==> config.mk <==
export PLATFORM = ihp-sg13g2
export DESIGN_NAME = gcd_ctrl_fsm_flat
export DESIGN_NICKNAME = d
export VERILOG_FILES = /design/src/rtl/gcd_ctrl_fsm_if.sv /design/src/rtl/gcd_ctrl_fsm.sv /design/src/flat_wrapper.sv
export SDC_FILE = /design/constraint.sdc
export NUM_CORES = 1
export LEC_CHECK = 0
export BUFFER_PORTS_ARGS = -buffer_cell sg13g2_buf_4
export CORE_AREA = 17 17 80 83
export CTS_CLUSTER_DIAMETER = 30
export DETAILED_ROUTE_END_ITERATION = 12
export DIE_AREA = 0 0 97 100
export GPL_ROUTABILITY_DRIVEN = 0
export SYNTH_ARGS = -nofsm -noshare
export SYNTH_HDL_FRONTEND = slang
export SYNTH_SLANG_ARGS = --single-unit
==> constraint.sdc <==
create_clock -name clk -period 1.4 [get_ports clk]
set_clock_uncertainty 0.2 [all_clocks]
set_input_delay 0.14 -clock clk [delete_from_list [all_inputs] [get_ports clk]]
set_output_delay 0.14 -clock clk [all_outputs]
set_load 0.03 [all_outputs]
==> src/rtl/gcd_ctrl_fsm_if.sv <==
// Handshake and datapath-control bundle for gcd_ctrl_fsm.
// slave  : the controller (receives start/ack and datapath flags, drives controls)
// master : the requester plus the datapath (drives start/ack and flags)
interface gcd_ctrl_fsm_if;
  logic start;
  logic ack;
  logic x_eq_y;
  logic x_lt_y;
  logic x_zero;
  logic y_zero;
  logic enable;
  logic ld_x;
  logic ld_y;
  logic sel_x;
  logic sel_y;
  logic GCD_in;
  logic busy;
  logic done;
  logic err;

  modport master (
    output start, ack, x_eq_y, x_lt_y, x_zero, y_zero,
    input  enable, ld_x, ld_y, sel_x, sel_y, GCD_in, busy, done, err
  );

  modport slave (
    input  start, ack, x_eq_y, x_lt_y, x_zero, y_zero,
    output enable, ld_x, ld_y, sel_x, sel_y, GCD_in, busy, done, err
  );
endinterface

==> src/rtl/gcd_ctrl_fsm.sv <==
// Controller for the 4-bit subtractive GCD datapath.
// Moore FSM: load, compare, subtract, write-back, then hold done/err until ack.
// Optional macro GCD_CTRL_TIMEOUT_EN builds an iteration counter that ends a
// run in ERR once MAX_ITER subtractions have been made without convergence.
module gcd_ctrl_fsm #(
  parameter int MAX_ITER = 15,
  parameter int CNT_W    = 5
) (
  input logic         clk,
  input logic         reset,
  gcd_ctrl_fsm_if.slave bus
);

  localparam logic [2:0] S_IDLE  = 3'd0;
  localparam logic [2:0] S_LOAD  = 3'd1;
  localparam logic [2:0] S_CHECK = 3'd2;
  localparam logic [2:0] S_SUB_X = 3'd3;
  localparam logic [2:0] S_SUB_Y = 3'd4;
  localparam logic [2:0] S_WRITE = 3'd5;
  localparam logic [2:0] S_DONE  = 3'd6;
  localparam logic [2:0] S_ERR   = 3'd7;

  // The counter must be able to hold MAX_ITER without wrapping.
  if ((64'd1 << CNT_W) <= 64'(MAX_ITER)) begin : g_cnt_w_check
    $error("gcd_ctrl_fsm: CNT_W too narrow for MAX_ITER");
  end

  logic [2:0] state_q, state_d;
  logic       timeout;

`ifdef GCD_CTRL_TIMEOUT_EN
  localparam logic [CNT_W-1:0] CNT_MAX  = '1;
  localparam logic [CNT_W-1:0] ITER_LIM = CNT_W'(MAX_ITER);

  logic [CNT_W-1:0] cnt_q, cnt_d;

  // Iteration counter: cleared on load, saturating increment per subtract step.
  always_comb begin
    cnt_d = cnt_q;
    if (state_q == S_LOAD) begin
      cnt_d = '0;
    end else if ((state_q == S_SUB_X || state_q == S_SUB_Y) && cnt_q != CNT_MAX) begin
      cnt_d = cnt_q + 1'b1;
    end
  end

  // Counter register.
  always_ff @(posedge clk or posedge reset) begin
    if (reset) cnt_q <= '0;
    else       cnt_q <= cnt_d;
  end

  assign timeout = (cnt_q == ITER_LIM);
`else
  assign timeout = 1'b0;
`endif

  // Next-state logic; CHECK priority: zero operand, equal, timeout, less-than.
  always_comb begin
    state_d = state_q;
    case (state_q)
      S_IDLE:  if (bus.start) state_d = S_LOAD;
      S_LOAD:  state_d = S_CHECK;
      S_CHECK: begin
        if (bus.x_zero || bus.y_zero) state_d = S_ERR;
        else if (bus.x_eq_y)          state_d = S_WRITE;
        else if (timeout)             state_d = S_ERR;
        else if (bus.x_lt_y)          state_d = S_SUB_Y;
        else                          state_d = S_SUB_X;
      end
      S_SUB_X: state_d = S_CHECK;
      S_SUB_Y: state_d = S_CHECK;
      S_WRITE: state_d = S_DONE;
      S_DONE:  if (bus.ack) state_d = S_IDLE;
      S_ERR:   if (bus.ack) state_d = S_IDLE;
      default: state_d = S_IDLE;
    endcase
  end

  // State register.
  always_ff @(posedge clk or posedge reset) begin
    if (reset) state_q <= S_IDLE;
    else       state_q <= state_d;
  end

  // Moore output decode from the state register.
  always_comb begin
    bus.enable = 1'b0;
    bus.ld_x   = 1'b0;
    bus.ld_y   = 1'b0;
    bus.sel_x  = 1'b0;
    bus.sel_y  = 1'b0;
    bus.GCD_in = 1'b0;
    bus.busy   = (state_q != S_IDLE);
    bus.done   = 1'b0;
    bus.err    = 1'b0;
    case (state_q)
      S_LOAD: begin
        bus.enable = 1'b1;
        bus.ld_x   = 1'b1;
        bus.ld_y   = 1'b1;
      end
      S_SUB_X: begin
        bus.enable = 1'b1;
        bus.ld_x   = 1'b1;
        bus.sel_x  = 1'b1;
      end
      S_SUB_Y: begin
        bus.enable = 1'b1;
        bus.ld_y   = 1'b1;
        bus.sel_y  = 1'b1;
      end
      S_WRITE: bus.GCD_in = 1'b1;
      S_DONE:  bus.done   = 1'b1;
      S_ERR: begin
        bus.done = 1'b1;
        bus.err  = 1'b1;
      end
      default: ;
    endcase
  end

endmodule

==> src/flat_wrapper.sv <==
// flat-port wrapper written by rule: the top's interface ports become plain ports
module gcd_ctrl_fsm_flat 
#(
  parameter int MAX_ITER = 15,
  parameter int CNT_W    = 5
)
  (clk, reset, bus_start, bus_ack, bus_x_eq_y, bus_x_lt_y, bus_x_zero, bus_y_zero, bus_enable, bus_ld_x, bus_ld_y, bus_sel_x, bus_sel_y, bus_GCD_in, bus_busy, bus_done, bus_err);
  gcd_ctrl_fsm_if bus_i ();
  input logic clk;
  input logic reset;
  input wire logic [$bits(bus_i.start)-1:0] bus_start;
  input wire logic [$bits(bus_i.ack)-1:0] bus_ack;
  input wire logic [$bits(bus_i.x_eq_y)-1:0] bus_x_eq_y;
  input wire logic [$bits(bus_i.x_lt_y)-1:0] bus_x_lt_y;
  input wire logic [$bits(bus_i.x_zero)-1:0] bus_x_zero;
  input wire logic [$bits(bus_i.y_zero)-1:0] bus_y_zero;
  output wire logic [$bits(bus_i.enable)-1:0] bus_enable;
  output wire logic [$bits(bus_i.ld_x)-1:0] bus_ld_x;
  output wire logic [$bits(bus_i.ld_y)-1:0] bus_ld_y;
  output wire logic [$bits(bus_i.sel_x)-1:0] bus_sel_x;
  output wire logic [$bits(bus_i.sel_y)-1:0] bus_sel_y;
  output wire logic [$bits(bus_i.GCD_in)-1:0] bus_GCD_in;
  output wire logic [$bits(bus_i.busy)-1:0] bus_busy;
  output wire logic [$bits(bus_i.done)-1:0] bus_done;
  output wire logic [$bits(bus_i.err)-1:0] bus_err;
  assign bus_i.start = bus_start;
  assign bus_i.ack = bus_ack;
  assign bus_i.x_eq_y = bus_x_eq_y;
  assign bus_i.x_lt_y = bus_x_lt_y;
  assign bus_i.x_zero = bus_x_zero;
  assign bus_i.y_zero = bus_y_zero;
  assign bus_enable = bus_i.enable;
  assign bus_ld_x = bus_i.ld_x;
  assign bus_ld_y = bus_i.ld_y;
  assign bus_sel_x = bus_i.sel_x;
  assign bus_sel_y = bus_i.sel_y;
  assign bus_GCD_in = bus_i.GCD_in;
  assign bus_busy = bus_i.busy;
  assign bus_done = bus_i.done;
  assign bus_err = bus_i.err;
  gcd_ctrl_fsm #(.MAX_ITER(MAX_ITER), .CNT_W(CNT_W)) u_core (.clk(clk), .reset(reset), .bus(bus_i));
endmodule
### Word-level counts from Yosys, hierarchy flattened

Cells that the tools add are included.

| word-level totals | value |
|---|---|
| register bits after elaboration | 3 |
| latch bits | 0 |
| bits in writable memories | 0 |
| ROM bits | 0 |
| input port bits | 8 |
| output and inout port bits | 9 |
| word-level logic and storage cells | 32 |
| memories | 0 |

| operators by class | value |
|---|---|
| add/subtract/negate cells | 0 |
| multipliers | 0 |
| divide/modulo/power cells | 0 |
| $lt $le $gt $ge | 0 |
| equal/unequal tests | 9 |
| shift operators | 0 |
| muxes and demuxes | 14 |
| bitwise logic cells | 0 |
| reduce and logical (&&, ||, !) cells | 8 |

Operator list:

| kind | number |
|---|---|
| $mux W3 | 5 |
| $pmux W3 S5 | 1 |
| $eq A3 B3 Y1 const B | 4 |
| $mux W1 | 8 |
| $eq A3 B2 Y1 const B | 2 |
| $reduce_or A2 Y1 | 3 |
| $eq A3 B1 Y1 const B | 1 |
| $logic_not A3 Y1 | 1 |
| $reduce_bool A3 Y1 | 1 |
| $reduce_or A3 Y1 | 1 |
| $ne A2 B1 Y1 const B | 1 |
| $ne A2 B2 Y1 const B | 1 |
| $reduce_and A2 Y1 | 1 |
| $logic_or A1 B1 Y1 | 1 |

### Logic depth before layout (Yosys ltp)

Gate-level depths: netlist of run 1.

| logic depth | value |
|---|---|
| word-level depth | 4 |
| mapped depth | 4 |
| gate-level depth less buffers | 3 |

### Worst setup path before layout of run 1

OpenSTA, ideal clock, no wires.

| timing path | value |
|---|---|
| path type | reg2out |
| start point | register u_core.state_q[2] |
| end point | output bus_sel_x |
| arrival | 0.661 ns |
| required time | 1.060 ns |
| slack | 0.399 ns |
| cell stages (with the launch flop) | 4 |
| path buffers | 0 |
| path through | dfrbpq_1 -> nand2b_1 -> inv_1 -> and2_1 |

| on the way | value |
|---|---|
| word-level cells in the longest chain between the ends | 2 |

RTL lines:

| what | RTL line | RTL |
|---|---|---|
| start, declared | gcd_ctrl_fsm.sv:28 | `logic [2:0] state_q, state_d;` |
| start signal, assigned | gcd_ctrl_fsm.sv:83 | `else state_q <= state_d;` |
| $eq A3 B2 Y1 | gcd_ctrl_fsm.sv:97 | `case (state_q)` |
| $mux W1 | gcd_ctrl_fsm.sv:97 |  |
| end, declared | flat_wrapper.sv:20 | `output wire logic [$bits(bus_i.sel_x)-1:0] bus_sel_x;` |

No other way between the ends.

### Worst setup path after layout of run 1

| timing path | value |
|---|---|
| start point | register u_core.state_q[1] |
| end point | output bus_sel_x |

Same word-level chain as after synthesis.

==> impl_metrics.json, run 1 <==
{
  "run_status": "finished clean",
  "largest_registers": "u_core.state_q (3)",
  "grt_pass1_wl_um": 1900,
  "viasPerCell": 4.87,
  "route.detailed.drc": 0,
  "power.leakage_nw": 195,
  "core-area_um2": 3770,
  "ys_warn_count": 1,
  "fin_crit_ns": 1.10,
  "io_pins": 17,
  "final_common_cell": "buf_4",
  "cts_root_buf": "buf_2",
  "die_y_um": 100,
  "postCtsSetupRepairBufs": 0,
  "taps": 0,
  "die-area_um2": 9700,
  "wl_um": 1170,
  "grt_pass1_vias": 297,
  "fanout_violations": 0,
  "start_util": 0.113,
  "numPortBuffers": 16,
  "vias": 263,
  "cts.sinks": 3,
  "htree_levels": 1,
  "place_worst_setup_slack_ns": 0.440,
  "period_share": 0.787,
  "syn_nets": 41,
  "yosysUniqueCellTypes": 15,
  "critPathArrivalTime_ns": 0.76,
  "initialDrtViolationCount": 21,
  "powerDensity_nw_per_um2": 939,
  "track_usage": 0.0203,
  "cpPeakStageDelay_ns": 0.24,
  "maxCapViolCount": 0,
  "worstPathCellList": "buf_1 -> and2_1 -> buf_4",
  "worst_slew_pin_slew_ns": 0.127,
  "layout_setup_ws_ns": 0.298,
  "hpwl_um": 998,
  "nets": 63,
  "finalNonFillerCells": 54,
  "rsz0062_at_grt": "false",
  "critPathCaptureType": "primary output",
  "crit_fanout": 7,
  "wl_per_cell_um": 21.6,
  "antenna_found_initial": 0,
  "cts_buffers": 3,
  "critical_path_class": "register to primary output",
  "grt_max_degree": 8,
  "antenna_left": 0,
  "startpoint_type": "register",
  "largest_reg_flops": 3,
  "synthCells": 33,
  "register_area_um2": 147,
  "placed_cells": 49,
  "ys_seq_area_frac": 0.345,
  "gr-total-overflow": 0,
  "setup_viol_count_final": 0,
  "hold_path_class": "input port to register",
  "ys_seq_elements": 3,
  "die_width_um": 97,
  "largest-register": "u_core.state_q",
  "clk_pin_slew_ns": 0.03,
  "crit_required_ns": 1.06,
  "antennaDiodeCount": 0,
  "syn_area_um2": 426,
  "multi_input_area_um2": 245,
  "layout.cells.most_common_list": "buf_4 (16), o21ai_1 (6)",
  "cts_tree": "done",
  "dr.pass1.iters": 4,
  "drive_gt1_frac": 0.389,
  "clk_latency_ns": 0.14,
  "fillers": 286,
  "hold_slack_ns": 0.0219,
  "relSlewSlack": 0.949,
  "slew_viol_final": 0,
  "timing.fmax_ghz": 0.907,
  "critPathSlowestCell": "dfrbpq_1",
  "hold_viol_final": 0,
  "synth.avg_cell_area_um2": 12.9,
  "clk_path_buf_depth": 2,
  "syn_to_final_growth_pct": 62.1,
  "tns_ns": 0,
  "peakVddDrop_uv": 2630,
  "rows": 16
}
[cell type report]
type / count / share of cell area
inverter: 2 / 0.0157
multi-input combinational: 27 / 0.354
clock buffer: 3 / 0.0394
sequential: 3 / 0.213
clock inverter: 1 / 0.00787
timing repair buffer: 18 / 0.370
[critical path: cells and delay by family, from the launching register on]
| kind | cells | cell delay (ns) |
|---|---|---|
| DFF | 1 | 0.24 |
| and+or+nand+nor | 1 | 0.11 |
| buffers and inverters | 2 | 0.27 |
[power breakdown]
group          internal (mW)  switching [mW]  total [mW]
clock network         0.0439          0.0291      0.0732
logic                  0.168           0.197       0.365
registers              0.171          0.0395       0.211
[routing by layer]
metal	global-route usage	vias to the layer above	wire [um]
Metal2	0.0479	109	589
Metal4	0	0	3
Metal1	-	152	-
Metal5	0	-	0
Metal3	0.0349	2	572
[cells in the mapped netlist (all sizes together)]
cell type	count	area, um2
and2	3	27.2
a21oi	1	9.07
nor2	4	32.7
o21ai	6	54.4
or2	1	9.07
dfrbpq	3	147
a22oi	1	10.8
nand2	3	21.8
nand2b	3	27.2
nand3	1	9.07
inv	2	10.9
nor3	1	16.3
buf	1	23.6
nor2b	3	27.2
[final timing paths]
kind	startpoint	endpoint	slack, ns	depth (start not counted)
setup reg to reg	u_core.state_q[1]$_DFFE_PP0P_	u_core.state_q[2]$_DFFE_PP0P_	0.46	4
max in group asynchronous	reset	u_core.state_q[1]$_DFFE_PP0P_	0.93	2
setup / recovery	u_core.state_q[1]$_DFFE_PP0P_	bus_sel_x	0.30	3
min in group asynchronous	reset	u_core.state_q[2]$_DFFE_PP0P_	0.05	2
hold reg to reg	u_core.state_q[0]$_DFFE_PP0P_	u_core.state_q[0]$_DFFE_PP0P_	0.17	2
hold / removal	bus_start	u_core.state_q[0]$_DFFE_PP0P_	0.02	3
[kinds of logic after synthesis]
group / synth area share
AOI/OAI and AO/OA: 0.174
and+or+nand+nor: 0.400
DFF: 0.345
buffers and inverters: 0.0809
[what timing repair did]
| item | 4_1_cts | 5_1_grt |
|---|---|---|
| hold buffers | 1 | 0 |
| gates resized for setup | 0 | 0 |
| hold endpoints to repair | 1 | 0 |
| setup endpoints to repair | 0 | 0 |
[metrics by stage]
step | total power, mW | util | area (um2)
2_1_floorplan | 0.443 | - | 426
3_3_place_gp | 0.579 | 0.170 | 642
3_5_place_dp | 0.580 | 0.170 | 642
4_1_cts | 0.656 | 0.183 | 691
5_1_grt | 0.697 | 0.183 | 691
6_report | 0.649 | 0.183 | 691
(Power assumes the default switching activity.)
==> run 2, diff against run 1 <==
Clock period 1.4 ns to 1 ns, I/O delays scaled along.
==> run 2 against run 1 <==
Effect of this change:
- critical path depth unchanged
- power increased by 64%
- combinational power increased by 85%
- non-clock buffer count increased by 9
- via count increased by 7.2%
- clock power increased by 39%
- cell area increased by 17%
- global-route usage increased by 0.20 points
- wire length increased by 13%
- final cell count increased by 17%
- critical path type unchanged
- largest cell class unchanged
==> impl_metrics.json, run 2 (same netlist as run 1, synthesis figures left out) <==
{
  "layout.cells.most_common_list": "buf_4 (13), o21ai_1 (6), buf_2 (6), buf_1 (6)",
  "period_share": 0.997,
  "initialDrtViolationCount": 21,
  "rows": 16,
  "power.total_mw": 1.07,
  "startpoint_type": "register",
  "syn_to_final_growth_pct": 90.2,
  "core-area_um2": 3770,
  "io_pins": 17,
  "gr-total-overflow": 0,
  "die_y_um": 100,
  "cts_tree": "done",
  "run_status": "finished clean",
  "powerDensity_nw_per_um2": 1310,
  "start_util": 0.113,
  "hold_viol_final": 0,
  "clk_path_buf_depth": 2,
  "critPathCaptureType": "primary output",
  "grt_pass1_wl_um": 2120,
  "route.detailed.drc": 0,
  "antenna_found_initial": 0,
  "dr.pass1.iters": 2,
  "power.leakage_nw": 189,
  "htree_levels": 1,
  "nets": 72,
  "cpPeakStageDelay_ns": 0.20,
  "antennaDiodeCount": 0,
  "hold_slack_ns": 0.0145,
  "critPathArrivalTime_ns": 0.70,
  "cts.sinks": 3,
  "hold_path_class": "input port to async pin",
  "largest-register": "u_core.state_q",
  "timing.fmax_ghz": 1.00,
  "worst_slew_pin_slew_ns": 0.0928,
  "slew_viol_final": 0,
  "rsz0062_at_grt": "true",
  "crit_fanout": 5,
  "viasPerCell": 4.48,
  "final_common_cell": "buf_4",
  "largest_registers": "u_core.state_q (3)",
  "clk_pin_slew_ns": 0.03,
  "tns_ns": 0,
  "die-area_um2": 9700,
  "antenna_left": 0,
  "wl_um": 1310,
  "die_width_um": 97,
  "cts_root_buf": "buf_2",
  "relSlewSlack": 0.963,
  "critical_path_class": "register to primary output",
  "numPortBuffers": 16,
  "fin_crit_ns": 0.997,
  "clk_latency_ns": 0.14,
  "final_area_um2": 811,
  "taps": 0,
  "track_usage": 0.0223,
  "worstPathCellList": "nand2b_1 -> o21ai_1 -> buf_4",
  "hpwl_um": 1040,
  "post_dp_cell_area_um2": 657,
  "critPathSlowestCell": "dfrbpq_2",
  "drive_gt1_frac": 0.460,
  "cts_buffers": 3,
  "wl_per_cell_um": 20.9,
  "fillers": 282,
  "vias": 282,
  "peakVddDrop_uv": 5870,
  "fanout_violations": 0,
  "setup_viol_count_final": 0,
  "postLayoutCoreUtil": 0.215,
  "largest_reg_flops": 3,
  "crit_required_ns": 0.70,
  "grt_max_degree": 8,
  "grt_pass1_vias": 336,
  "maxCapViolCount": 0
}
## run 2: cell types whose count changed in the layout (fill, tap and decap cells not counted), sizes merged
cell         before  now
buf              20   28
dlygate4sd3       1    2
## run 2: report_power, final
part	switching (mW)	internal, mW
logic	0.327	0.349
registers	0.0409	0.247
clock network	0.0408	0.0615
## run 2: metal layers
layer,up-vias,part of all wire,track usage,routed length (um)
Metal1,170,-,-,-
Metal5,-,0,0,0
Metal4,0,0.00076,0,1
Metal2,110,0.57,0.0591,743
Metal3,2,0.43,0.0338,569
## run 2: repair_timing
item | in CTS | in global routing
setup buffers | 4 | 2
pin swaps | 3 | 3
gates resized for setup | 4 | 7
endpoints found under the setup margin | 6 | 9
hold endpoints to repair | 2 | 0
hold buffers | 2 | 0
## run 2: metrics by stage
step,std cells,setup WS (ns)
2_1_floorplan,33,0.0391
3_3_place_gp,51,0.109
3_5_place_dp,51,0.0810
4_1_cts,61,-0.0124
5_1_grt,63,-0.0508
6_report,63,0.00300
## run 2: final timing paths
path                                                from                       endpoint  slack (ns)  depth (start not counted)
max                        u_core.state_q[0]$_DFFE_PP0P_                     bus_enable       0.003                          3
min                                                reset  u_core.state_q[2]$_DFFE_PP0P_        0.01                          2
max reg2reg                u_core.state_q[0]$_DFFE_PP0P_  u_core.state_q[0]$_DFFE_PP0P_        0.05                          5
min reg2reg                u_core.state_q[2]$_DFFE_PP0P_  u_core.state_q[2]$_DFFE_PP0P_        0.13                          2
max in group asynchronous                          reset  u_core.state_q[0]$_DFFE_PP0P_        0.56                          2
min in group clk                              bus_x_eq_y  u_core.state_q[0]$_DFFE_PP0P_        0.03                          3
## run 2: area by class of cell
class | instances | area [um2] | area share
Sequential cell | 3 | 151 | 0.186
Clock inverter | 1 | 5.44 | 0.00671
Inverter | 2 | 12.7 | 0.0157
Clock buffer | 3 | 27.2 | 0.0336
Timing Repair Buffer | 27 | 363 | 0.447
Multi-Input combinational cell | 27 | 252 | 0.311
## run 2: critical path, delay by kind of cell, from the launching register on
kind	cells	cell delay, ns
flops	1	0.20
buf+inv	1	0.14
compound gates	1	0.11
simple gates	1	0.12
==> run 3, diff against run 2 <==
Settings changed: CELL_PAD_IN_SITES_DETAIL_PLACEMENT set to 0, CELL_PAD_IN_SITES_GLOBAL_PLACEMENT set to 1, PLACE_DENSITY_LB_ADDON set to 0.1.
==> run 3 against run 2 <==
Effect of this change:
- cell area increased by 2.9%
- power is 3.1% higher
- die area unchanged
- sequential power shrank 1%
- largest power group unchanged
- global-route usage is 0.25 points lower
- critical endpoint unchanged
- utilization rose by 0.62 points
- critical path depth did not move
- sequential share of layout area shrank 0.31 points
- register-to-register slack improved by 0.02 ns
- sequential cell count is the same
- clock power down 3%
- non-clock buffer count rose by 2
==> impl_metrics.json, run 3 (same netlist as run 1, synthesis figures left out) <==
{
  "run_status": "finished clean",
  "grt_pass1_wl_um": 2000,
  "fillers": 288,
  "multi_input_area_um2": 265,
  "initialDrtViolationCount": 17,
  "rows": 16,
  "final_common_cell": "buf_4",
  "cpPeakStageDelay_ns": 0.19,
  "track_usage": 0.0198,
  "taps": 0,
  "register_area_um2": 152,
  "netSwitchingPower_mw": 0.416,
  "rrSetupSlack_ns": 0.07,
  "seqPwrFrac": 0.258,
  "route.layer.metal2.wl_um": 746,
  "start_util": 0.113,
  "clk_pin_slew_ns": 0.03,
  "intPower_mw": 0.683,
  "powerDensity_nw_per_um2": 1320,
  "gr-total-overflow": 0,
  "p_clk_frac": 0.090,
  "wl_metal4_um": 0,
  "dr.pass1.iters": 3,
  "die-area_um2": 9700,
  "wl_per_cell_um": 19.5,
  "fin_crit_ns": 0.985,
  "antenna_found_initial": 0,
  "numPortBuffers": 16,
  "reg2regPathDepth": 5,
  "peakVddDrop_uv": 4590,
  "layout.cells.most_common_list": "buf_4 (14), buf_2 (8), o21ai_1 (6), buf_1 (6)",
  "die_y_um": 100,
  "grt_pass1_vias": 331,
  "cts_buffers": 3,
  "cts_root_buf": "buf_2",
  "postLayoutCoreUtil": 0.221,
  "critPathSlowestCell": "dfrbpq_2",
  "crit_required_ns": 0.70,
  "critPathArrivalTime_ns": 0.68,
  "place_worst_setup_slack_ns": 0.0680,
  "layout_setup_ws_ns": 0.0153,
  "htree_levels": 1,
  "worst_slew_pin_slew_ns": 0.0912,
  "reg2reg_to": "u_core.state_q[2]$_DFFE_PP0P_",
  "antenna_left": 0,
  "swShare": 0.378,
  "startpoint_type": "register",
  "crit_fanout": 4,
  "period_share": 0.985,
  "grt_max_degree": 6,
  "setup_viol_count_final": 0,
  "wl_um": 1270,
  "cts.sinks": 3,
  "cts_tree": "done",
  "largest-register": "u_core.state_q",
  "largest_registers": "u_core.state_q (3)",
  "power.total_mw": 1.10,
  "clk_path_buf_depth": 2,
  "route.detailed.drc": 0,
  "critPathCaptureType": "primary output",
  "fanout_violations": 0,
  "critPathTopFamily": "flip-flops",
  "syn_to_final_growth_pct": 95.7,
  "hold_viol_final": 0,
  "core-area_um2": 3770,
  "maxCapViolCount": 0,
  "relSlewSlack": 0.964,
  "timing.fmax_ghz": 1.02,
  "viasPerCell": 4.60,
  "hpwl_um": 997,
  "io_pins": 17,
  "slew_viol_final": 0,
  "drive_gt1_frac": 0.538,
  "power.leakage_nw": 187,
  "rsz0062_at_grt": "true",
  "critical_path_class": "register to primary output",
  "hold_path_class": "input port to async pin",
  "die_width_um": 97,
  "nets": 74,
  "wl_metal3_um": 518,
  "clk_latency_ns": 0.13,
  "worst-path-buf-inv": 1,
  "largest_reg_flops": 3,
  "timing.rr.start": "u_core.state_q[0]$_DFFE_PP0P_",
  "worstPathCellList": "nand2b_2 -> o21ai_1 -> buf_4",
  "vias": 299,
  "pwr-share-comb": 0.652,
  "antennaDiodeCount": 0
}
## run 3: cell count changes in the layout (fill, tap and decap cells not counted), sizes merged
cell and change:
buf +2
## run 3: worst max path at each step
stage,startpoint,endpoint,depth (start not counted)
2_1_floorplan,u_core.state_q[2]$_DFFE_PP0P_,bus_sel_x,3
3_3_place_gp,u_core.state_q[2]$_DFFE_PP0P_,bus_sel_x,4
3_5_place_dp,u_core.state_q[2]$_DFFE_PP0P_,bus_sel_x,4
4_1_cts,u_core.state_q[2]$_DFFE_PP0P_,bus_sel_x,4
5_1_grt,u_core.state_q[0]$_DFFE_PP0P_,bus_enable,3
6_report,u_core.state_q[0]$_DFFE_PP0P_,bus_enable,3
## run 3: final cells by class
cell class | count | share of cell area
clock inverters | 1 | 0.00652
repair buffers | 29 | 0.446
flip-flops and latches | 3 | 0.183
clock buffers | 3 | 0.0326
multi-input cells | 27 | 0.317
inverters | 2 | 0.0152
## run 3: power by group through the flow
stage / combinational (mW) / sequential [mW] / clock [mW]
6_report: 0.717 / 0.284 / 0.0985
5_1_grt: 0.774 / 0.293 / 0.111
4_1_cts: 0.632 / 0.284 / 0.101
3_5_place_dp: 0.530 / 0.296 / 0
3_3_place_gp: 0.545 / 0.296 / 0
2_1_floorplan: 0.339 / 0.281 / 0
## run 3: stage by stage
step	TNS (ns)	cells	hold WS [ns]	instance area, um2
4_1_cts	0	61	0.00717	773
5_1_grt	-0.158	65	0.0122	835
2_1_floorplan	0	33	-0.0210	426
3_5_place_dp	0	50	0.0688	650
3_3_place_gp	0	50	0.0791	650
6_report	0	65	0.00548	835
## run 3: routing by layer
metal / GRT usage / up-vias / share of wire
Metal3: 0.0258 / 0 / 0.41
Metal4: 0 / 0 / 0
Metal5: 0 / - / 0
Metal2: 0.0586 / 126 / 0.59
Metal1: - / 173 / -
## run 3: repair_timing
item / 4_1_cts / 5_1_grt
hold buffers: 2 / 0
setup buffers: 5 / 4
endpoints found under the hold margin: 2 / 0
setup endpoints to repair: 6 / 10
resized for setup: 6 / 8
pin swaps: 0 / 5
